`config.mk`:
```
export PLATFORM = ihp-sg13g2
export DESIGN_NAME = i2s_rx_stereo
export DESIGN_NICKNAME = d
export VERILOG_FILES = /design/src/rtl/i2s_rx_stereo.sv
export SDC_FILE = /design/constraint.sdc
export NUM_CORES = 1
export LEC_CHECK = 0
export ABC_CLOCK_PERIOD_IN_PS = 2100
export BUFFER_PORTS_ARGS = -buffer_cell sg13g2_buf_2
export CAP_MARGIN = 20
export CELL_PAD_IN_SITES_DETAIL_PLACEMENT = 0
export CELL_PAD_IN_SITES_GLOBAL_PLACEMENT = 1
export CORE_MARGIN = 20
export CORE_UTILIZATION = 50
export DETAILED_ROUTE_END_ITERATION = 8
export PLACE_DENSITY_LB_ADDON = 0.2
export SLEW_MARGIN = 5
export SYNTH_ARGS = -nofsm -noshare
export SYNTH_HDL_FRONTEND = slang
export SYNTH_SLANG_ARGS = --single-unit
```
`constraint.sdc`:
```
create_clock -name clk -period 2.1 [get_ports clk]
set_input_delay 0.315 -clock clk [delete_from_list [all_inputs] [get_ports clk]]
set_output_delay 0.315 -clock clk [all_outputs]
set_load 0.02 [all_outputs]
```
`src/rtl/i2s_rx_stereo.sv`:
```
// I2S receive master: generates BCLK/LRCLK from clk, captures BIT_DEPTH bits per
// channel slot MSB-first (one-bit I2S delay) and offers each word on a valid/ready port.
module i2s_rx_stereo #(
    parameter int BIT_DEPTH = 18,
    parameter int WORD_SIZE = 32,
    parameter int CLK_DIV   = 4,
    parameter int CH_MODE   = 0
) (
    input  logic                 clk,
    input  logic                 rst,
    input  logic                 en,
    input  logic                 sd,
    output logic                 bclk,
    output logic                 lrclk,
    output logic [BIT_DEPTH-1:0] data,
    output logic                 chan,
    output logic                 valid,
    input  logic                 ready,
    output logic                 overflow,
    input  logic                 ovf_clr
);

    localparam int DIV_W  = $clog2(CLK_DIV);
    localparam int SLOT_W = $clog2(WORD_SIZE);
    localparam logic [DIV_W-1:0]  DIV_LAST  = DIV_W'(CLK_DIV - 1);
    localparam logic [SLOT_W-1:0] SLOT_LAST = SLOT_W'(WORD_SIZE - 1);
    localparam logic [SLOT_W-1:0] SLOT_LSB  = SLOT_W'(BIT_DEPTH);

    logic [DIV_W-1:0]     div_cnt;
    logic [SLOT_W-1:0]    slot;
    logic [BIT_DEPTH-1:0] shift_reg;
    logic [BIT_DEPTH-1:0] shift_next;
    logic                 load_pend;
    logic                 load_chan;

    logic tick, rise, fall, in_window, word_done, chan_on;
    logic load, xfer, drop;

    assign tick      = en && (div_cnt == DIV_LAST);
    assign rise      = tick && !bclk;
    assign fall      = tick && bclk;
    // Slot 0 carries the I2S one-bit delay; bits after the LSB are padding.
    assign in_window = (slot != '0) && (slot <= SLOT_LSB);
    assign word_done = rise && (slot == SLOT_LSB);
    assign chan_on   = (CH_MODE == 1) ? !lrclk :
                       (CH_MODE == 2) ?  lrclk : 1'b1;

    if (BIT_DEPTH > 1) begin : g_shift_wide
        assign shift_next = {shift_reg[BIT_DEPTH-2:0], sd};
    end else begin : g_shift_one
        assign shift_next = sd;
    end

    // Clock generation and capture; disabling behaves like a reset of this half only.
    always_ff @(posedge clk) begin
        // NOTE: state registers use non-blocking assignment so every flop samples pre-edge values.
        if (rst || !en) begin
            div_cnt   <= '0;
            bclk      <= 1'b0;
            lrclk     <= 1'b0;
            slot      <= '0;
            shift_reg <= '0;
            load_pend <= 1'b0;
            load_chan <= 1'b0;
        end else begin
            div_cnt <= tick ? '0 : div_cnt + 1'b1;
            if (tick)
                bclk <= !bclk;
            if (fall) begin
                if (slot == SLOT_LAST) begin
                    slot  <= '0;
                    lrclk <= !lrclk;
                end else begin
                    slot <= slot + 1'b1;
                end
            end
            if (rise && in_window)
                shift_reg <= shift_next;
            load_pend <= word_done && chan_on;
            load_chan <= lrclk;
        end
    end

    // The word completes at a rise edge; it is handed over one clk later.
    assign load = load_pend && en;
    assign xfer = valid && ready;
    assign drop = load && valid && !ready;

    always_ff @(posedge clk) begin
        if (rst) begin
            data     <= '0;
            chan     <= 1'b0;
            valid    <= 1'b0;
            overflow <= 1'b0;
        end else begin
            if (load && !drop) begin
                data  <= shift_reg;
                chan  <= load_chan;
                valid <= 1'b1;
            end else if (xfer) begin
                valid <= 1'b0;
            end
            // A drop on the same edge as a clear request wins.
            if (drop)
                overflow <= 1'b1;
            else if (ovf_clr)
                overflow <= 1'b0;
        end
    end

endmodule

```
# Yosys cells after proc, flatten, opt, wreduce, memory -nomap -nowiden
# Cells that the tools add are included.
# Widths: inputs -> output; s select.
[word_totals]
output_inout_bits = 23
wordCells = 44
regBits = 50
in_bits = 6
[op_classes]
eq_ne = 3
n_reduce_logical = 22
add_sub_neg = 2
muxes = 5
n_lt_le_gt_ge = 1
[op_table]
columns = ["operator", "count"]
rows = [
  ["$logic_and 1x1->1", 11],
  ["$eq 5x5->1 const B", 2],
  ["$add 5x1->5 const B", 1],
  ["$le 5x5->1 const B", 1],
  ["$logic_not 1->1", 5],
  ["$mux 5", 1],
  ["$reduce_bool 5->1", 1],
  ["$mux 1", 4],
  ["$reduce_bool 2->1", 2],
  ["$add 2x1->2 const B", 1],
  ["$eq 2x2->1 const B", 1],
  ["$reduce_and 2->1", 1],
  ["$reduce_or 2->1", 1],
  ["$logic_or 1x1->1", 1],
]

# Depth between registers and ports, before layout
# Gate-level depths: netlist of the first run.
[logic_depth]
depth_word = 6
depth_mapped = 6
ltp_nobuf = 4

# Worst setup path before layout of the first run
# OpenSTA, ideal clock, no wires.
[synth_path]
path_type = "flip-flop to flip-flop"
startpoint = "reg slot[2]"
endpoint = "reg shift_reg[16]"
path_buffers = 2
required_ps = 1978
stages_incl_launch_ff = 7
setup_slack_ps = 1011
setup_time_ps = 122
arrival_time_ps = 967
synth_period_minus_slack_ps = 1089
path_cell_list = "dfrbpq_1 -> or2_1 -> or2_1 -> a221oi_1 -> buf_8 -> buf_16 -> mux2_1"
[synth_between]
elab_chain_len = 3
word_cells_on_any_way = 4
classes_between = "order compare: 1; reduce/logical: 3"
[synth_lines]
columns = ["element", "line_no", "text"]
rows = [
  ["start: declaration", "30", "logic [SLOT_W-1:0] slot;"],
  ["start signal: assignment", "74", "slot <= slot + 1'b1;"],
  ["$le 5x5->1 / $reduce_bool 5->1 (equally long branches)", "43", "assign in_window = (slot != '0) && (slot <= SLOT_LSB);"],
  ["$logic_and 1x1->1 (*)", "43", ""],
  ["$logic_and 1x1->1 (*)", "77", "if (rise && in_window)"],
  ["end signal: assignment", "78", "shift_reg <= shift_next;"],
  ["end: declaration", "31", "logic [BIT_DEPTH-1:0] shift_reg;"],
]
# Mark *: on every way between the ends. The rest lies on a longest branch, timed or not.
# A chain may end at the register's enable or synchronous reset.

# Worst setup path after layout of the first run
[layout_path]
startpoint = "reg slot[2]"
endpoint = "reg shift_reg[11]"
# Same word-level chain as after synthesis.

==> impl_metrics.py, run 1 <==
metrics = {
    "outcome": {
        "status": "finished, final reports clean",
    },
    "hold_path": {
        "hold_class": "reg2reg",
        "whs_path_depth": 2,
        "hold_end": "chan$_SDFFE_PP0P_",
        "hp-start": "load_chan$_SDFF_PP0_",
    },
    "timing": {
        "fin_ws_ns": 0.663,
        "fin_setup_tns_ns": 0,
        "finalSetupViolations": 0,
        "whs_ns": 0.294,
        "worst_pin_slew_ns": 0.246,
        "rsz0062_at_grt": "false",
        "relSlewSlack": 0.902,
        "post-route-period-util": 0.684,
        "fmax_mhz": 696,
        "maxSlewViolCount": 0,
        "hold_violations": 0,
        "drv_fanout": 0,
        "skew_ns": 0.00384,
        "period_needed_ns": 1.44,
    },
    "placed_design": {
        "pre_cts_ws_ns": 0.586,
        "place_inst": 283,
        "placement.io_buffers": 28,
        "place.gp.congestion": 0.491,
        "hpwl_um": 4250,
    },
    "floorplan": {
        "initial_utilization": 0.518,
        "dieArea_um2": 16800,
        "ios": 29,
        "die_w_um": 130,
        "fp-row-count": 23,
        "n_tap_cell": 0,
        "die_y_um": 130,
        "core_um2": 7760,
    },
    "detailed_routing": {
        "wl_per_cell_um": 18.4,
        "routed_wl_um": 5500,
        "avgViaCountPerCell": 4.83,
        "postRouteAntennaNets": 0,
        "drc_errors": 0,
        "dr.pass1.iters": 4,
        "vias": 1440,
        "drt_iter0_drc": 30,
    },
    "cells_and_area": {
        "nets": 300,
        "final_cell_count_no_fill": 298,
        "n_antenna_cell": 0,
        "syn_to_final_growth_pct": 18.3,
        "drive_gt1_frac": 0.154,
    },
    "synth": {
        "synth-main-ff-cell": "dfrbpq_1",
        "synthCells": 201,
        "syn_avg_cell_area_um2": 20.0,
        "ys_warn_count": 1,
        "yosysSeqAreaShare": 0.609,
        "ys_ff_latch": 50,
        "ys_types": 28,
        "netlist_area_um2": 4020,
    },
    "grt": {
        "track_usage": 0.0483,
        "grt_max_degree": 9,
        "grt_pass1_wl_um": 9190,
        "grt_pass1_vias": 1603,
        "grt-ovfl-total": 0,
        "antenna_found_initial": 0,
    },
    "clock_network": {
        "htree_levels": 3,
        "numCtsBuffers": 9,
        "insertion_delay_ns": 0.23,
        "cts_root_buf": "buf_4",
        "cts_sinks": 50,
        "hold_buffers": 0,
        "clk_pin_slew_ns": 0.05,
        "clockBufferDepth": 2,
        "postCtsSetupRepairBufs": 0,
        "cts_resized": 0,
        "cts_tree": "done",
    },
    "critical_path": {
        "arrival_ns": 1.55,
        "reg2reg_from": "slot[2]$_SDFFE_PP0P_",
        "start_kind": "flop",
        "endpoint_kind": "flop",
        "worstRegToRegCells": 6,
        "r2r_slack_ns": 0.66,
        "path_max_fanout": 6,
        "rr_endpoint": "shift_reg[11]$_SDFFE_PP0P_",
        "required_ns": 2.21,
        "worstSetupPathType": "reg2reg",
    },
    "flow_run": {
        "cap_violations": 0,
    },
    "pwr": {
        "power_density_nw_per_um2": 353,
        "peakVddDrop_v": 0.00229,
        "p_leak_nw": 201,
        "totalPowerFinal_mw": 1.68,
    },
}
## kinds of logic after synthesis
group | count (synthesis) | synth area share
flip-flops | 50 | 0.609
XOR/XNOR | 7 | 0.0253
AO/OA/AOI/OAI | 22 | 0.0510
multiplexers | 19 | 0.0894
other | 1 | 0.00181
buffers and inverters | 11 | 0.0375
AND/OR/NAND/NOR | 91 | 0.186
## cells in the final DEF, fill, tap and decap left out, types with 9 or more instances in the layout
master,instances
dfrbpq_1,50
tiehi,50
nand2_1,42
buf_2,28
and2_1,21
a21oi_1,20
buf_1,15
nor2_1,11
mux2_1,11
buf_4,9
## synth_stat cells, types with 2 or more instances
| master | n | area, µm² |
|---|---|---|
| xnor2_1 | 4 | 58.1 |
| nand3_1 | 2 | 18.1 |
| and2_1 | 21 | 191 |
| nor2b_1 | 3 | 27.2 |
| dfrbpq_1 | 50 | 2450 |
| nand4_1 | 2 | 21.8 |
| buf_2 | 2 | 18.1 |
| nand2b_1 | 4 | 36.3 |
| nand2_1 | 42 | 305 |
| xor2_1 | 3 | 43.5 |
| a21oi_1 | 20 | 181 |
| mux2_1 | 11 | 200 |
| or2_1 | 2 | 18.1 |
| buf_1 | 4 | 29.0 |
| mux2_2 | 8 | 160 |
| nor2_1 | 11 | 79.8 |
## power breakdown
group          internal (mW)  total [mW]  switching (mW)
combinational        0.00689      0.0280          0.0211
sequential              1.28        1.29         0.00145
clock                  0.166       0.365           0.198
total                   1.46        1.68           0.221
## cell type report
cell class | count | area [µm²]
inverter | 1 | 5.44
timing repair buffer | 43 | 363
tie | 50 | 363
clock inverter | 6 | 32.7
fill | 433 | 3010
multi-input combinational | 139 | 1410
clock buffer | 9 | 131
sequential | 50 | 2450
## metal layers
layer,vias to the layer above,routed length [µm],GRT usage
Metal1,839,-,-
Metal2,595,3050,0.121
Metal3,6,2430,0.0778
Metal4,0,16,0
Metal5,-,0,0
## worst max path at each step
stage | from | to | slack, ns
floorplan | slot[2]$_SDFFE_PP0P_ | shift_reg[16]$_SDFFE_PP0P_ | 1.01
global placement | en | shift_reg[11]$_SDFFE_PP0P_ | 0.65
detailed placement | en | shift_reg[11]$_SDFFE_PP0P_ | 0.59
CTS | slot[2]$_SDFFE_PP0P_ | shift_reg[11]$_SDFFE_PP0P_ | 0.65
global route | slot[2]$_SDFFE_PP0P_ | shift_reg[14]$_SDFFE_PP0P_ | 0.54
finish | slot[2]$_SDFFE_PP0P_ | shift_reg[11]$_SDFFE_PP0P_ | 0.66
## through the flow
step,area [µm²],util
6_report,4760,0.613
5_1_grt,4760,0.613
4_1_cts,4760,0.613
3_5_place_dp,4590,0.592
3_3_place_gp,4590,0.592
2_1_floorplan,4370,-
## critical path, cell delays in order (launching register included)
cell and delay, ns:
dfrbpq_1 0.21, or2_1 0.14, or2_1 0.11, a221oi_1 0.23, buf_1 0.22, buf_1 0.20
mux2_2 0.21
No activity file was read; power rests on OpenSTA's default activity.
==> inputs of run 2 (changes only) <==
Settings changed: ABC_CLOCK_PERIOD_IN_PS 2100 to 1200, CORE_UTILIZATION 50 to 42.
Clock period 2.1 ns to 1.2 ns, I/O delays scaled along.
==> impl_metrics.py, run 2 (synthesized netlist as in run 1, its figures left out) <==
metrics = {
    "critical_path": {
        "path_max_fanout": 8,
        "worstSetupPathType": "reg2reg",
        "r2r_slack_ns": 0.06,
        "rr_endpoint": "shift_reg[14]$_SDFFE_PP0P_",
        "arrival_ns": 1.26,
        "critPathLaunch": "slot[3]$_SDFFE_PP0P_",
        "endpoint_kind": "flop",
        "cp-endpoint": "shift_reg[14]$_SDFFE_PP0P_",
        "reg2reg_from": "slot[3]$_SDFFE_PP0P_",
        "required_ns": 1.32,
        "worstRegToRegCells": 6,
        "start_kind": "flop",
    },
    "cells_and_area": {
        "syn_to_final_growth_pct": 20.9,
        "fillers": 544,
        "n_antenna_cell": 0,
        "final_cell_mix": "dfrbpq_1 (50), tiehi (50), nand2_1 (42)",
        "nets": 306,
        "final_cell_count_no_fill": 304,
        "drive_gt1_frac": 0.184,
    },
    "grt": {
        "grt_pass1_wl_um": 9790,
        "track_usage": 0.0457,
        "grt_pass1_vias": 1679,
        "grt_max_degree": 9,
        "grt-ovfl-total": 0,
        "antenna_found_initial": 0,
    },
    "floorplan": {
        "core_um2": 9210,
        "initial_utilization": 0.436,
        "dieArea_um2": 19000,
        "fp-row-count": 25,
        "ios": 29,
        "die_w_um": 138,
        "die_y_um": 138,
        "n_tap_cell": 0,
    },
    "outcome": {
        "status": "finished, final reports clean",
    },
    "pwr": {
        "clkPwrFrac": 0.221,
        "p_sw_uw": 399,
        "internal_power_mw": 2.55,
        "power_density_nw_per_um2": 608,
        "combPwrFrac": 0.017,
        "peakVddDrop_v": 0.00596,
        "seq_power_share": 0.763,
        "netSwitchingFraction": 0.135,
        "p_leak_nw": 288,
    },
    "clock_network": {
        "htree_levels": 3,
        "insertion_delay_ns": 0.23,
        "cts_root_buf": "buf_4",
        "numCtsBuffers": 9,
        "cts_sinks": 50,
        "hold_buffers": 0,
        "clk_pin_slew_ns": 0.05,
        "cts_tree": "done",
        "clockBufferDepth": 2,
    },
    "placed_design": {
        "placement.io_buffers": 28,
        "place.gp.congestion": 0.500,
        "pre_cts_ws_ns": 0.00972,
        "place_inst": 288,
        "hpwl_um": 4490,
    },
    "flow_run": {
        "cap_violations": 0,
    },
    "timing": {
        "relSlewSlack": 0.932,
        "worst_pin_slew_ns": 0.171,
        "period_needed_ns": 1.14,
        "maxSlewViolCount": 0,
        "drv_fanout": 0,
        "post-route-period-util": 0.949,
        "fmax_mhz": 878,
        "finalSetupViolations": 0,
        "fin_ws_ns": 0.0611,
        "hold_violations": 0,
        "skew_ns": 0.00299,
    },
    "detailed_routing": {
        "vias": 1455,
        "avgViaCountPerCell": 4.79,
        "drc_errors": 0,
        "wl_per_cell_um": 18.8,
        "routed_wl_um": 5710,
        "drt_iter0_drc": 35,
        "postRouteAntennaNets": 0,
        "dr.pass1.iters": 4,
    },
    "hold_path": {
        "hold_class": "in2reg",
    },
}
-- run 2: cell type report --
type                       instances  area, µm²  share of cell area
timing repair buffer              49        464              0.0956
clock inverter                     6       32.7             0.00672
sequential                        50       2450               0.504
inverter                           1       5.44             0.00112
multi-input combinational        139       1410               0.291
clock buffer                       9        131              0.0269
tie                               50        363              0.0747
-- run 2: layer usage --
layer   track usage  wire (µm)  part of all wire  up-vias
Metal1            -          -                 -      849
Metal2        0.116       3130              0.55      604
Metal3       0.0723       2560              0.45        2
Metal4            0          9            0.0016        0
Metal5            0          0                 0        -
-- run 2: power groups by stage --
stage / registers (mW) / clock network [mW] / logic [mW]
after global routing: 2.25 / 0.751 / 0.0582
after global placement: 2.28 / 0 / 0.0480
after floorplan: 2.28 / 0 / 0.0332
final: 2.25 / 0.651 / 0.0497
after CTS: 2.25 / 0.685 / 0.0486
after detailed placement: 2.28 / 0 / 0.0483
-- run 2: metrics by stage --
stage | cell area [µm²] | setup TNS, ns | utilization | hold slack (ns) | total power, mW
2_1_floorplan | 4370 | 0 | - | 0.233 | 2.31
3_3_place_gp | 4680 | 0 | 0.508 | 0.280 | 2.33
6_report | 4860 | 0 | 0.527 | 0.169 | 2.95
4_1_cts | 4850 | 0 | 0.526 | 0.159 | 2.98
5_1_grt | 4860 | -0.0269 | 0.527 | 0.153 | 3.05
3_5_place_dp | 4680 | 0 | 0.508 | 0.283 | 2.33
-- run 2: worst min path at each step --
stage                                    start                    to  slack, ns  cells past startpoint
final                                       en  load_pend$_SDFF_PP0_       0.17                      3
after global routing                        en  load_pend$_SDFF_PP0_       0.15                      3
after CTS                                   en  load_pend$_SDFF_PP0_       0.16                      3
after detailed placement  load_chan$_SDFF_PP0_     chan$_SDFFE_PP0P_       0.28                      2
after global placement    load_chan$_SDFF_PP0_     chan$_SDFFE_PP0P_       0.28                      2
after floorplan                            rst    valid$_SDFFE_PP0P_       0.23                      1
-- run 2: repair_timing --
| item | CTS | global route |
|---|---|---|
| pin swaps | 1 | 1 |
| endpoints found under the setup margin | 10 | 18 |
| gates resized for setup | 2 | 1 |
| setup buffers | 0 | 1 |
-- run 2: critical path, cell delays in order, from the launching register on --
cell      delay (ns)
dfrbpq_1        0.20
or2_1           0.13
or2_1           0.12
a221oi_1        0.15
buf_2           0.12
buf_4           0.12
mux2_2          0.18
==> inputs of run 3 (changes only) <==
Settings changed: MAX_ROUTING_LAYER set to Metal4.
==> impl_metrics.py, run 3 (synthesized netlist as in run 1, its figures left out) <==
metrics = {
    "clock_network": {
        "clk_pin_slew_ns": 0.05,
        "cts_sinks": 50,
        "clockBufferDepth": 2,
        "numCtsBuffers": 9,
        "htree_levels": 3,
        "insertion_delay_ns": 0.23,
        "hold_buffers": 0,
        "cts_root_buf": "buf_4",
        "cts_tree": "done",
    },
    "placed_design": {
        "placement.io_buffers": 28,
        "hpwl_um": 4490,
        "place.gp.congestion": 0.598,
        "place_inst": 288,
        "pre_cts_ws_ns": 0.00972,
    },
    "timing": {
        "relSlewSlack": 0.932,
        "worst_pin_slew_ns": 0.171,
        "drv_fanout": 0,
        "post-route-period-util": 0.954,
        "maxSlewViolCount": 0,
        "finalSetupViolations": 0,
        "fin_setup_tns_ns": 0,
        "skew_ns": 0.00387,
        "fin_ws_ns": 0.0555,
        "fmax_mhz": 874,
        "hold_violations": 0,
        "period_needed_ns": 1.14,
    },
    "floorplan": {
        "ios": 29,
        "n_tap_cell": 0,
        "die_w_um": 138,
        "dieArea_um2": 19000,
        "initial_utilization": 0.436,
        "fp-row-count": 25,
        "die_y_um": 138,
        "core_um2": 9210,
    },
    "cells_and_area": {
        "n_antenna_cell": 0,
        "multiInputGateArea_um2": 1410,
        "final_cell_count_no_fill": 304,
        "drive_gt1_frac": 0.184,
        "syn_to_final_growth_pct": 20.9,
        "fin_util": 0.527,
        "nets": 306,
        "fillers": 544,
        "final_cell_mix": "dfrbpq_1 (50), tiehi (50), nand2_1 (42)",
        "seqCellArea_um2": 2450,
    },
    "detailed_routing": {
        "vias": 1459,
        "wl_per_cell_um": 18.8,
        "dr.pass1.iters": 4,
        "avgViaCountPerCell": 4.80,
        "drt_iter0_drc": 31,
        "postRouteAntennaNets": 0,
        "drc_errors": 0,
        "routed_wl_um": 5720,
    },
    "critical_path": {
        "endpoint_kind": "flop",
        "worstSetupPathType": "reg2reg",
        "required_ns": 1.32,
        "start_kind": "flop",
        "path_max_fanout": 8,
        "arrival_ns": 1.26,
    },
    "grt": {
        "antenna_found_initial": 0,
        "use_metal4": 0,
        "grt_pass1_vias": 1701,
        "top_usage_layer": "Metal2",
        "grtUsagemetal2": 0.111,
        "grtUsagemetal3": 0.0750,
        "grt_pass1_wl_um": 9800,
        "track_usage": 0.0634,
        "grt_max_degree": 9,
        "grt-ovfl-total": 0,
    },
    "pwr": {
        "power_density_nw_per_um2": 608,
        "p_leak_nw": 288,
        "peakVddDrop_v": 0.00596,
    },
    "flow_run": {
        "cap_violations": 0,
    },
    "outcome": {
        "status": "finished, final reports clean",
    },
    "hold_path": {
        "hold_class": "in2reg",
    },
}
-- run 3: critical path, cell delays in order, from the launching register on --
cell	delay, ns
dfrbpq_1	0.20
or2_1	0.13
or2_1	0.12
a221oi_1	0.15
buf_2	0.12
buf_4	0.12
mux2_2	0.18
-- run 3: stage by stage --
stage                     instance area, µm²  hold WS [ns]  total power, mW
after global placement                  4680         0.280             2.33
after detailed placement                4680         0.283             2.33
final                                   4860         0.170             2.95
after CTS                               4850         0.159             2.98
after floorplan                         4370         0.233             2.31
after global routing                    4860         0.154             3.05
-- run 3: worst paths after layout --
check                                     startpoint                         end  slack, ns  depth (start not counted)
worst min-delay path                              en        load_pend$_SDFF_PP0_       0.17                          3
worst max register to register  slot[3]$_SDFFE_PP0P_  shift_reg[14]$_SDFFE_PP0P_       0.06                          6
worst min register to register  load_chan$_SDFF_PP0_           chan$_SDFFE_PP0P_       0.29                          2
worst max-delay path            slot[3]$_SDFFE_PP0P_  shift_reg[14]$_SDFFE_PP0P_       0.06                          6
-- run 3: cell type report --
type | instances | share of cell area
flip-flops and latches | 50 | 0.504
tie cells | 50 | 0.0747
inverters | 1 | 0.00112
clock buffers | 9 | 0.0269
repair buffers | 49 | 0.0956
multi-input cells | 139 | 0.291
clock inverters | 6 | 0.00672
-- run 3: what timing repair did --
action | in CTS | in global routing
gates cloned | 0 | 0
setup buffers | 0 | 1
pin swaps | 1 | 1
resized for setup | 2 | 1
endpoints found under the setup margin | 10 | 18
-- run 3: metal layers --
metal | share of wire | wire length, µm | up-vias
Metal1 | - | - | 848
Metal2 | 0.54 | 3120 | 609
Metal3 | 0.45 | 2590 | 2
Metal4 | 0.0019 | 11 | 0
Metal5 | 0 | 0 | -
-- run 3: power breakdown --
| part | switching [mW] | internal (mW) |
|---|---|---|
| combinational | 0.0372 | 0.0126 |
| clock | 0.359 | 0.291 |
| sequential | 0.00247 | 2.25 |
